$ cat config.mk
export PLATFORM = ihp-sg13g2
export DESIGN_NAME = clk_div_ctrl
export DESIGN_NICKNAME = d
export VERILOG_FILES = /design/src/rtl/clk_div_ctrl.sv
export SDC_FILE = /design/constraint.sdc
export NUM_CORES = 1
export LEC_CHECK = 0
export ABC_CLOCK_PERIOD_IN_PS = 3800
export BUFFER_PORTS_ARGS = -buffer_cell sg13g2_buf_1
export CAP_MARGIN = 30
export CORE_ASPECT_RATIO = 1.4
export CORE_MARGIN = 22
export CORE_UTILIZATION = 60
export DETAILED_ROUTE_END_ITERATION = 6
export HOLD_SLACK_MARGIN = 0.12
export PLACE_DENSITY = 0.82
export SLEW_MARGIN = 40
export SYNTH_ARGS = -nofsm -noshare
export SYNTH_HDL_FRONTEND = slang
export SYNTH_SLANG_ARGS = --single-unit
$ cat constraint.sdc
create_clock -name clk -period 3.8 [get_ports clk]
set_input_delay 0.19 -clock clk [delete_from_list [all_inputs] [get_ports clk]]
set_output_delay 0.19 -clock clk [all_outputs]
set_load 0.01 [all_outputs]
$ cat src/rtl/clk_div_ctrl.sv
// Runtime-programmable clock divider: registered divided clock, tick strobe and a
// req/ack ratio-change handshake that only takes effect on a period boundary.
module clk_div_ctrl #(
    parameter int DIV_W       = 8,
    parameter int DEFAULT_DIV = 8
) (
    input  logic             clk,
    input  logic             rst_n,
    input  logic             en,
    input  logic             div_req,
    input  logic [DIV_W-1:0] div_val,
    output logic             div_ack,
    output logic             div_err,
    output logic [DIV_W-1:0] div_cur,
    output logic             clk_out,
    output logic             tick,
    output logic             active
);

    typedef enum logic [1:0] {IDLE, RUN, DRAIN} state_t;

    localparam logic [DIV_W-1:0] DEF_DIV = DIV_W'(DEFAULT_DIV);

    state_t           state, state_nxt;
    logic [DIV_W-1:0] cnt, cnt_nxt, div_nxt, pend_val;
    logic             pending, pending_nxt;
    logic             clk_out_nxt, tick_nxt, ack_nxt, err_nxt, active_nxt;
    logic             wrap, capture, val_ok, apply_now, apply_pend, pend_set;

    assign wrap    = (state != IDLE) && (cnt == div_cur - DIV_W'(1));
    assign capture = div_req && !div_ack && !div_err && !pending;
    assign val_ok  = div_val >= DIV_W'(2);

    // An idle divider that is not starting can take a new ratio immediately; if en rises
    // on the same edge the first period keeps the old ratio and the request waits a wrap.
    assign apply_now  = capture && val_ok && (state == IDLE) && !en;
    assign apply_pend = pending && ((state == IDLE) || wrap);
    assign pend_set   = capture && val_ok && !apply_now;

    // NOTE: sequential state uses non-blocking assignments so every register samples
    // pre-edge values regardless of statement order.
    always_ff @(posedge clk or negedge rst_n) begin
        if (!rst_n) state <= IDLE;
        else        state <= state_nxt;
    end

    always_comb begin
        state_nxt = state;
        unique case (state)
            IDLE:    if (en) state_nxt = RUN;
            RUN:     if (!en) state_nxt = DRAIN;
            DRAIN:   if (en) state_nxt = RUN;
                     else if (wrap) state_nxt = IDLE;
            default: state_nxt = IDLE;
        endcase
    end

    // NOTE: every signal driven here gets a default first, so no path infers a latch.
    always_comb begin
        div_nxt = div_cur;
        if (apply_pend)     div_nxt = pend_val;
        else if (apply_now) div_nxt = div_val;

        cnt_nxt = '0;
        if (state != IDLE && state_nxt != IDLE && !wrap) cnt_nxt = cnt + DIV_W'(1);

        active_nxt  = (state_nxt != IDLE);
        clk_out_nxt = active_nxt && (cnt_nxt < (div_nxt >> 1));
        tick_nxt    = active_nxt && (cnt_nxt == '0);
        ack_nxt     = apply_pend || apply_now;
        err_nxt     = capture && !val_ok;

        pending_nxt = pending;
        if (pend_set)        pending_nxt = 1'b1;
        else if (apply_pend) pending_nxt = 1'b0;
    end

    always_ff @(posedge clk or negedge rst_n) begin
        if (!rst_n) begin
            cnt      <= '0;
            div_cur  <= DEF_DIV;
            clk_out  <= 1'b0;
            tick     <= 1'b0;
            div_ack  <= 1'b0;
            div_err  <= 1'b0;
            active   <= 1'b0;
            pending  <= 1'b0;
            pend_val <= DEF_DIV;
        end else begin
            cnt     <= cnt_nxt;
            div_cur <= div_nxt;
            clk_out <= clk_out_nxt;
            tick    <= tick_nxt;
            div_ack <= ack_nxt;
            div_err <= err_nxt;
            active  <= active_nxt;
            pending <= pending_nxt;
            if (pend_set) pend_val <= div_val;
        end
    end

endmodule
# Word-level counts from Yosys, hierarchy flattened
# Index checks and enable logic that the tools add are counted.
word_totals:
  regBits: 32
  n_memories: 0
  word_cells: 57
  ramBits: 0
  latch_bits: 0
  mem_bits_ro: 0
  inputBits: 12
  out_inout_bits: 13
classes:
  add_sub_neg: 2
  order_cmp: 2
  div_mod_pow: 0
  bitwise_logic: 0
  mul: 0
  mux: 10
  eq_ne: 3
  shift: 0
  n_reduce_logical: 29
ops:
  columns: ["operator", "count"]
  rows:
  - ["$mux 8", 3]
  - ["$logic_and 1x1->1", 14]
  - ["$add 8x1->8 const B", 1]
  - ["$eq 8x8->1", 1]
  - ["$ge 8x2->1 const B", 1]
  - ["$logic_not 8->1", 1]
  - ["$lt 8x7->1", 1]
  - ["$mux 2", 4]
  - ["$reduce_bool 2->1", 4]
  - ["$sub 8x1->8 const B", 1]
  - ["$logic_not 1->1", 7]
  - ["$pmux 2 s3", 1]
  - ["$eq 2x1->1 const B", 1]
  - ["$eq 2x2->1 const B", 1]
  - ["$logic_not 2->1", 1]
  - ["$logic_or 1x1->1", 2]
  - ["$mux 1", 2]

# Longest topological paths before layout
# Gate-level depths: netlist (run 1).
logic_depth:
  word_depth: 12
  mapped_depth: 12
  ltp_nobuf: 11

# Least setup slack after synthesis (run 1)
# OpenSTA, ideal clock, no wires.
synth_timing:
  path_type: "reg2reg"
  startpoint: "reg div_cur[7]"
  endpoint: "reg clk_out"
  n_path_buf: 1
  required_time_ps: 3677
  setup_slack_ps: 1986
  setup_time_ps: 123
  stages_incl_launch_ff: 13
  synth_period_minus_slack_ps: 1814
  arrival_time_ps: 1692
  path_cell_list: "dfrbpq_1 xnor2_1 mux2_1 mux2_1 a221oi_1 a21o_2 buf_8 mux2_2 and2_1 or4_1 a21o_1 nand3_1 a21oi_1"
synth_via:
  elab_cells_between_ends: 17
  cone_classes: "add/sub (1); order compare (1); eq/ne (1); mux (6); reduce/logical (8)"
synth_lines:
  columns: ["element", "line", "rtl"]
  rows:
  - ["start: declaration", "14", "output logic [DIV_W-1:0] div_cur,"]
  - ["start signal: assignment", "91", "div_cur <= div_nxt;"]
  - ["$sub 8x1->8", "30", "assign wrap = (state != IDLE) && (cnt == div_cur - DIV_W'(1));"]
  - ["$eq 8x8->1", "30", null]
  - ["$logic_and 1x1->1", "30", null]
  - ["$logic_or 1x1->1", "37", "assign apply_pend = pending && ((state == IDLE) || wrap);"]
  - ["$logic_and 1x1->1", "37", null]
  - ["$mux 8", "61", "if (apply_pend) div_nxt = pend_val;"]
  - ["via div_nxt[5]", "25", "logic [DIV_W-1:0] cnt, cnt_nxt, div_nxt, pend_val;"]
  - ["$lt 8x7->1", "68", "clk_out_nxt = active_nxt && (cnt_nxt < (div_nxt >> 1));"]
  - ["$logic_and 1x1->1", "68", null]
  - ["via clk_out_nxt", "27", "logic clk_out_nxt, tick_nxt, ack_nxt, err_nxt, active_nxt;"]
  - ["end signal: assignment", "92", "clk_out <= clk_out_nxt;"]
  - ["end: declaration", "15", "output logic clk_out,"]
# The timed path passes the listed nets, and every way through them passes these cells. The select of a mux whose other input is x is not followed.
# A chain may end at the register's enable or synchronous reset.

# Final worst setup path (run 1)
layout_timing:
  startpoint: "reg div_cur[1]"
  endpoint: "reg clk_out"
# The elaborated chain is that of the path after synthesis.

==> results of run 1 <==
state kept, by name, indices dropped and copies added, names as in the netlist:
name	count
div_ack	1
state	2
active	1
pending	1
tick	1
pend_val	8
div_cur	8
cnt	8
clk_out	1
div_err	1
worst paths after layout:
check	start	to	slack, ns	depth (start not counted)
min	en	state[1]	0.14	2
min in group asynchronous	rst_n	active	0.17	1
max	div_cur[1]	clk_out	1.59	12
min reg2reg	pend_val[3]	pend_val[3]	0.30	2
max in group asynchronous	rst_n	cnt[0]	3.07	3
max reg2reg	div_cur[1]	clk_out	1.59	12
area by class of cell:
type                            count  area [sq um]  share of cell area, %
Timing Repair Buffer               33           240                   6.47
Clock buffer                        9           131                   3.53
Sequential cell                    32          1570                   42.4
Inverter                           25           138                   3.73
Multi-Input combinational cell    144          1630                   43.9
kinds of logic after synthesis:
| group | Yosys count | synth area share (%) |
|---|---|---|
| AOI/OAI and AO/OA | 36 | 11.1 |
| xor gates and xnor gates | 11 | 4.70 |
| buffers and inverters | 29 | 6.08 |
| DFF | 32 | 46.1 |
| muxes | 22 | 12.1 |
| and+or+nand+nor | 75 | 19.9 |
metrics by stage:
stage	instance area [sq um]	total power [uW]
floorplan	3400	914
global placement	3570	1000
detailed placement	3570	1010
CTS	3700	1170
global route	3700	1230
finish	3700	1170
cell usage after synthesis, types with 2 or more instances:
cell type,n
dfrbpq_1,32
inv_1,24
mux2_1,15
nor2_1,15
a21oi_1,14
nand2_1,14
xnor2_1,10
o21ai_1,9
nand2b_1,8
nand3_1,8
mux2_2,7
a21o_1,4
a221oi_1,4
and2_1,4
nor3_1,4
nor4_1,4
a22oi_1,3
nand3b_1,3
nor2b_1,3
or2_1,3
a21o_2,2
buf_8,2
metal layers:
layer	vias to the layer above	routed length, um	track usage (%)
Metal1	801	-	-
Metal5	-	0	0
Metal3	38	2340	8.79
Metal2	692	3340	18.1
Metal4	0	218	0
power breakdown:
group	switching (uW)	internal, uW	total (uW)
Clock	75.1	86.3	162
Sequential	61.5	594	656
Combinational	174	176	350
Total	310	857	1170
==> impl_metrics.py, run 1 <==
metrics = {
    "flow_run": {
        "cap_violations": 0,
    },
    "global_routing": {
        "grt_pass1_vias": 1525,
        "overflow": 0,
        "antenna_found_initial": 0,
        "grt_max_degree": 9,
        "grt_usage_pct": 6.47,
        "grt_pass1_wl_um": 9730,
    },
    "worst_setup_path": {
        "end_kind": "register",
        "critPathArrivalTime_ns": 2.31,
        "path_class": "register to register",
        "cp_slowest_cell": "a221oi_1",
        "crit_buf_inv": 2,
        "critPathMaxFanout": 8,
        "required_ns": 3.90,
        "crit_path_cell_trace": "buf_1 > nor4_1 > a22oi_1 > a221oi_1 > a21o_2 > buf_1 > mux2_2 > and2_1 > or4_1 > a21o_1 > nand3_1 > a21oi_1",
        "worst_path_most_repeated_cell": "buf_1",
        "crit_family": "compound AO/OA/AOI/OAI gates",
        "start_kind": "register",
        "crit_path_max_incr_delay_ns": 0.31,
    },
    "timing": {
        "finalWorstSetupSlack_ns": 1.59,
        "fmax_mhz": 453,
        "finalCriticalPeriod_ns": 2.21,
        "hold_ws_ns": 0.138,
        "hold_viol": 0,
        "max_slew_margin_pct": 87.2,
        "tns_ns": 0,
        "fin_crit_sh_pct": 58.0,
        "fin_skew_ns": 0.00529,
        "worstMarginPinSlew_ns": 0.320,
        "finalSetupViolCount": 0,
        "drv_slew": 0,
        "rsz0062_at_grt": "no",
        "drv_fanout": 0,
    },
    "hold_path": {
        "hold_class": "input port to register",
    },
    "yosys": {
        "synth-seq-area-share_pct": 46.1,
        "avgSynthCellArea_sq_um": 16.6,
        "synth_fp_nets": 217,
        "synth_top_area_share_pct": 46.1,
        "synth_flop_cell": "dfrbpq_1",
        "synth.ff_latch_count": 32,
        "synthTopCellsByArea": "dfrbpq_1, mux2_1, xnor2_1",
        "ys_types": 35,
        "ys.warnings.count": 1,
        "synthCells": 205,
        "synthesis.area_sq_um": 3400,
        "yosysTopAreaCell": "dfrbpq_1",
    },
    "power_and_ir_drop": {
        "ir_drop_v": 0.00206,
        "leakage_uw": 0.131,
        "power.density_nw_per_um2": 315,
    },
    "layout": {
        "fin_util_pct": 67.2,
        "nets": 257,
        "instances_no_fill": 243,
        "drive_above_1_share_pct": 9.88,
        "diodes": 0,
        "mostFrequentLayoutCell": "buf_1",
        "final_cell_mix": "buf_1, dfrbpq_1, inv_1, nor2_1, mux2_1",
        "area_delta_synth_final_pct": 8.86,
        "fillCellCount": 274,
    },
    "routing": {
        "finalWirelength_um": 5910,
        "routedWlPerCell_um": 24.3,
        "drt_first_pass_iters": 4,
        "ant_nets": 0,
        "drt-initial-drc-count": 132,
        "drc": 0,
        "vias": 1531,
        "vias_per_cell": 6.30,
    },
    "die": {
        "die_area_sq_um": 14300,
        "coreArea_sq_um": 5510,
        "initial_core_util_pct": 61.7,
        "taps": 0,
        "die_w_um": 108,
        "io_pins": 25,
        "die_h_um": 133,
        "rows": 23,
    },
    "status": {
        "outcome": "completed",
    },
    "placement": {
        "port_buffers": 24,
        "place_inst": 234,
        "gp_congestion": 0.487,
        "dp_hpwl_um": 4700,
        "place_ws_ns": 1.60,
    },
    "clock_tree": {
        "htreeDepth": 3,
        "path_clk_slew_ns": 0.04,
        "ctsHoldBuffers": 0,
        "cts_buffers": 9,
        "cts.sinks": 32,
        "clkLatencyLatePin_ns": 0.22,
        "clk_path_buf_depth": 2,
        "cts_setup_buffers": 0,
        "cts.repair.resized": 0,
        "root_buffer": "buf_4",
        "cts_tree": "done",
    },
}
No activity file was read; power rests on OpenSTA's default activity.
==> run 2, diff against run 1 <==
--- a/config.mk
+++ b/config.mk
@@ -5,15 +5,16 @@
 export SDC_FILE = /design/constraint.sdc
 export NUM_CORES = 1
 export LEC_CHECK = 0
-export ABC_CLOCK_PERIOD_IN_PS = 3800
+export ABC_AREA = 1
+export ABC_CLOCK_PERIOD_IN_PS = 2000
 export BUFFER_PORTS_ARGS = -buffer_cell sg13g2_buf_1
 export CAP_MARGIN = 30
 export CORE_ASPECT_RATIO = 1.4
 export CORE_MARGIN = 22
-export CORE_UTILIZATION = 60
+export CORE_UTILIZATION = 52
 export DETAILED_ROUTE_END_ITERATION = 6
 export HOLD_SLACK_MARGIN = 0.12
-export PLACE_DENSITY = 0.82
+export PLACE_DENSITY = 0.75
 export SLEW_MARGIN = 40
 export SYNTH_ARGS = -nofsm -noshare
 export SYNTH_HDL_FRONTEND = slang
==> constraint.sdc (replaced) <==
create_clock -name clk -period 2 [get_ports clk]
set_input_delay 0.1 -clock clk [delete_from_list [all_inputs] [get_ports clk]]
set_output_delay 0.1 -clock clk [all_outputs]
set_load 0.01 [all_outputs]
==> run 2 against run 1 <==
Sequential power grew 84%. Sequential share of layout area shrank 0.61 points. Non-clock buffer count increased by 11. Clock-buffer cell count stayed put. Clock power is 91% higher. Utilization is 4.7 points lower. First-iteration DRC count down 36%. Power is 81% higher. Critical endpoint unchanged. Largest cell class is now sequential cells.
==> impl_metrics.py, run 2 <==
metrics = {
    "routing": {
        "finalWirelength_um": 5810,
        "metal2Wirelength_um": 3600,
        "vias_per_cell": 5.46,
        "drc": 0,
        "ant_nets": 0,
        "vias": 1528,
        "wl_metal3_um": 2070,
        "drt_first_pass_iters": 4,
        "drt-initial-drc-count": 85,
        "routedWlPerCell_um": 20.7,
        "wl_metal4_um": 121,
    },
    "die": {
        "io_pins": 25,
        "die_area_sq_um": 15200,
        "die_h_um": 137,
        "die_w_um": 111,
        "rows": 24,
        "taps": 0,
        "coreArea_sq_um": 6010,
        "initial_core_util_pct": 53.8,
    },
    "yosys": {
        "synth.most_common_cell": "nand2_1",
        "synth_compound_area_share_pct": 9.54,
        "synth.ff_latch_count": 32,
        "muxShareOfSynthArea_pct": 0.561,
        "synth-seq-area-share_pct": 48.5,
        "yosysTopAreaCell": "dfrbpq_1",
        "synth_comb_area_leader": "simple AND/OR/NAND/NOR gates",
        "synth_top_area_share_pct": 48.5,
        "synthTopCellsByArea": "dfrbpq_1, nand2_1, inv_1",
        "synth_flop_cell": "dfrbpq_1",
        "avgSynthCellArea_sq_um": 14.1,
        "synthesis.area_sq_um": 3230,
        "ys_top_cells_by_count": "nand2_1, inv_1, dfrbpq_1",
        "ys_types": 27,
        "ys.warnings.count": 1,
        "synth_fp_nets": 242,
        "synth-xor-area-share_pct": 4.04,
        "synthCells": 230,
        "synthSimpleGateAreaFrac_pct": 29.8,
    },
    "timing": {
        "max_slew_margin_pct": 90.2,
        "drv_fanout": 0,
        "fin_skew_ns": 0.00341,
        "fin_crit_sh_pct": 92.1,
        "tns_ns": 0,
        "worstMarginPinSlew_ns": 0.246,
        "hold_ws_ns": 0.187,
        "finalCriticalPeriod_ns": 1.84,
        "hold_viol": 0,
        "finalSetupViolCount": 0,
        "drv_slew": 0,
        "fmax_mhz": 543,
        "finalWorstSetupSlack_ns": 0.157,
        "rsz0062_at_grt": "no",
    },
    "layout": {
        "nets": 294,
        "largest_registers": "cnt: 8 flops, div_cur: 8 flops, pend_val: 8 flops",
        "area_delta_synth_final_pct": 16.2,
        "instances_no_fill": 280,
        "fillCellCount": 339,
        "final_cell_mix": "nand2_1, inv_1, dfrbpq_1, buf_1, nor2_1",
        "finalInstanceArea_sq_um": 3760,
        "mostFrequentLayoutCell": "nand2_1",
        "diodes": 0,
        "drive_above_1_share_pct": 12.9,
    },
    "global_routing": {
        "grt_pass1_vias": 1503,
        "grt_usage_pct": 5.66,
        "overflow": 0,
        "antenna_found_initial": 0,
        "grt_pass1_wl_um": 9220,
        "grt_max_degree": 9,
    },
    "worst_setup_path": {
        "required_ns": 2.10,
        "path_class": "input port to register",
        "end_kind": "register",
        "start_kind": "input port",
        "critPathMaxFanout": 7,
        "critPathArrivalTime_ns": 1.94,
    },
    "power_and_ir_drop": {
        "pwr-share-clk_pct": 14.6,
        "combPwrFrac_pct": 28.0,
        "power.density_nw_per_um2": 563,
        "switchingPower_uw": 590,
        "leakage_uw": 0.158,
        "ir_drop_v": 0.00530,
        "swShare_pct": 27.9,
        "p_int_uw": 1520,
        "p_seq_share_pct": 57.3,
    },
    "placement": {
        "place_area_sq_um": 3450,
        "gp_congestion": 0.483,
        "place_ws_ns": 0.195,
        "dp_hpwl_um": 4530,
        "place_inst": 260,
        "port_buffers": 24,
    },
    "flow_run": {
        "cap_violations": 0,
    },
    "clock_tree": {
        "htreeDepth": 3,
        "cts_tree": "done",
        "clk_path_buf_depth": 2,
        "cts.sinks": 32,
        "root_buffer": "buf_4",
        "cts_buffers": 9,
        "clkLatencyLatePin_ns": 0.22,
        "path_clk_slew_ns": 0.04,
    },
    "status": {
        "outcome": "completed",
    },
    "hold_path": {
        "hold_class": "input port to asynchronous set/reset pin",
    },
}
run 2: changes by cell type in the layout (fill, tap and decap cells not counted), sizes merged, moves of 6 or more:
cell and delta:
o21ai +11, dlygate4sd3 +10, a21oi -6, inv +13, nand2 +47, nor2 +11, a21o -6, mux2 -21
run 2: metal layers:
metal	global-route usage (%)	vias up	share of wire, %
Metal1	-	846	-
Metal2	16.5	648	62
Metal3	7.32	30	36
Metal4	0	4	2.1
Metal5	0	-	0.40
run 2: power groups by stage:
stage / clock, uW / combinational (uW) / sequential (uW)
floorplan: 0 / 406 / 1220
global placement: 0 / 576 / 1220
detailed placement: 0 / 581 / 1220
CTS: 318 / 594 / 1210
global route: 342 / 670 / 1230
finish: 310 / 592 / 1210
run 2: path summary, 6_finish.rpt:
| check | from | endpoint | slack (ns) | cells past startpoint |
|---|---|---|---|---|
| setup / recovery | div_val[5] | clk_out | 0.16 | 17 |
| hold / removal | rst_n | pend_val[6] | 0.19 | 1 |
| setup reg to reg | div_cur[1] | clk_out | 0.23 | 18 |
| hold reg to reg | pend_val[6] | pend_val[6] | 0.29 | 2 |
| max in group asynchronous | rst_n | div_ack | 1.31 | 3 |
| min in group clk | pend_val[6] | pend_val[6] | 0.29 | 2 |
run 2: area by class of cell:
| type | instances | area (sq um) | area share, % |
|---|---|---|---|
| Sequential cell | 32 | 1570 | 41.7 |
| Multi-Input combinational cell | 157 | 1420 | 37.8 |
| Timing Repair Buffer | 44 | 421 | 11.2 |
| Inverter | 38 | 216 | 5.75 |
| Clock buffer | 9 | 131 | 3.48 |
run 2: critical path, cell delays in order:
cell and delay (ns):
dlygate4sd3_1 0.36, buf_1 0.07, inv_1 0.06, nand3_1 0.10, nor4_1 0.20, nor2b_1 0.09, nand2_1 0.12, buf_2 0.15
buf_1 0.13, nand2_1 0.07, o21ai_1 0.05, nand2_1 0.07, o21ai_1 0.08, a22oi_1 0.11, nand2_1 0.06, nand2_1 0.06
a21oi_2 0.06
run 2: cells by family after synthesis:
| group | after synthesis |
|---|---|
| AOI/OAI and AO/OA | 32 |
| buffers and inverters | 41 |
| xor gates and xnor gates | 9 |
| and+or+nand+nor | 115 |
| DFF | 32 |
| muxes | 1 |
run 2: per-stage QoR:
| step | util, % | total power [uW] |
|---|---|---|
| 5_1_grt | 62.5 | 2240 |
| 2_1_floorplan | - | 1620 |
| 3_3_place_gp | 57.3 | 1800 |
| 3_5_place_dp | 57.3 | 1800 |
| 6_report | 62.5 | 2110 |
| 4_1_cts | 62.2 | 2130 |
run 2: repair_timing:
action,in CTS,in global routing
setup buffers,0,1
resized for setup,0,1
hold buffers,10,0
endpoints found under the setup margin,0,1
endpoints found under the hold margin,11,0
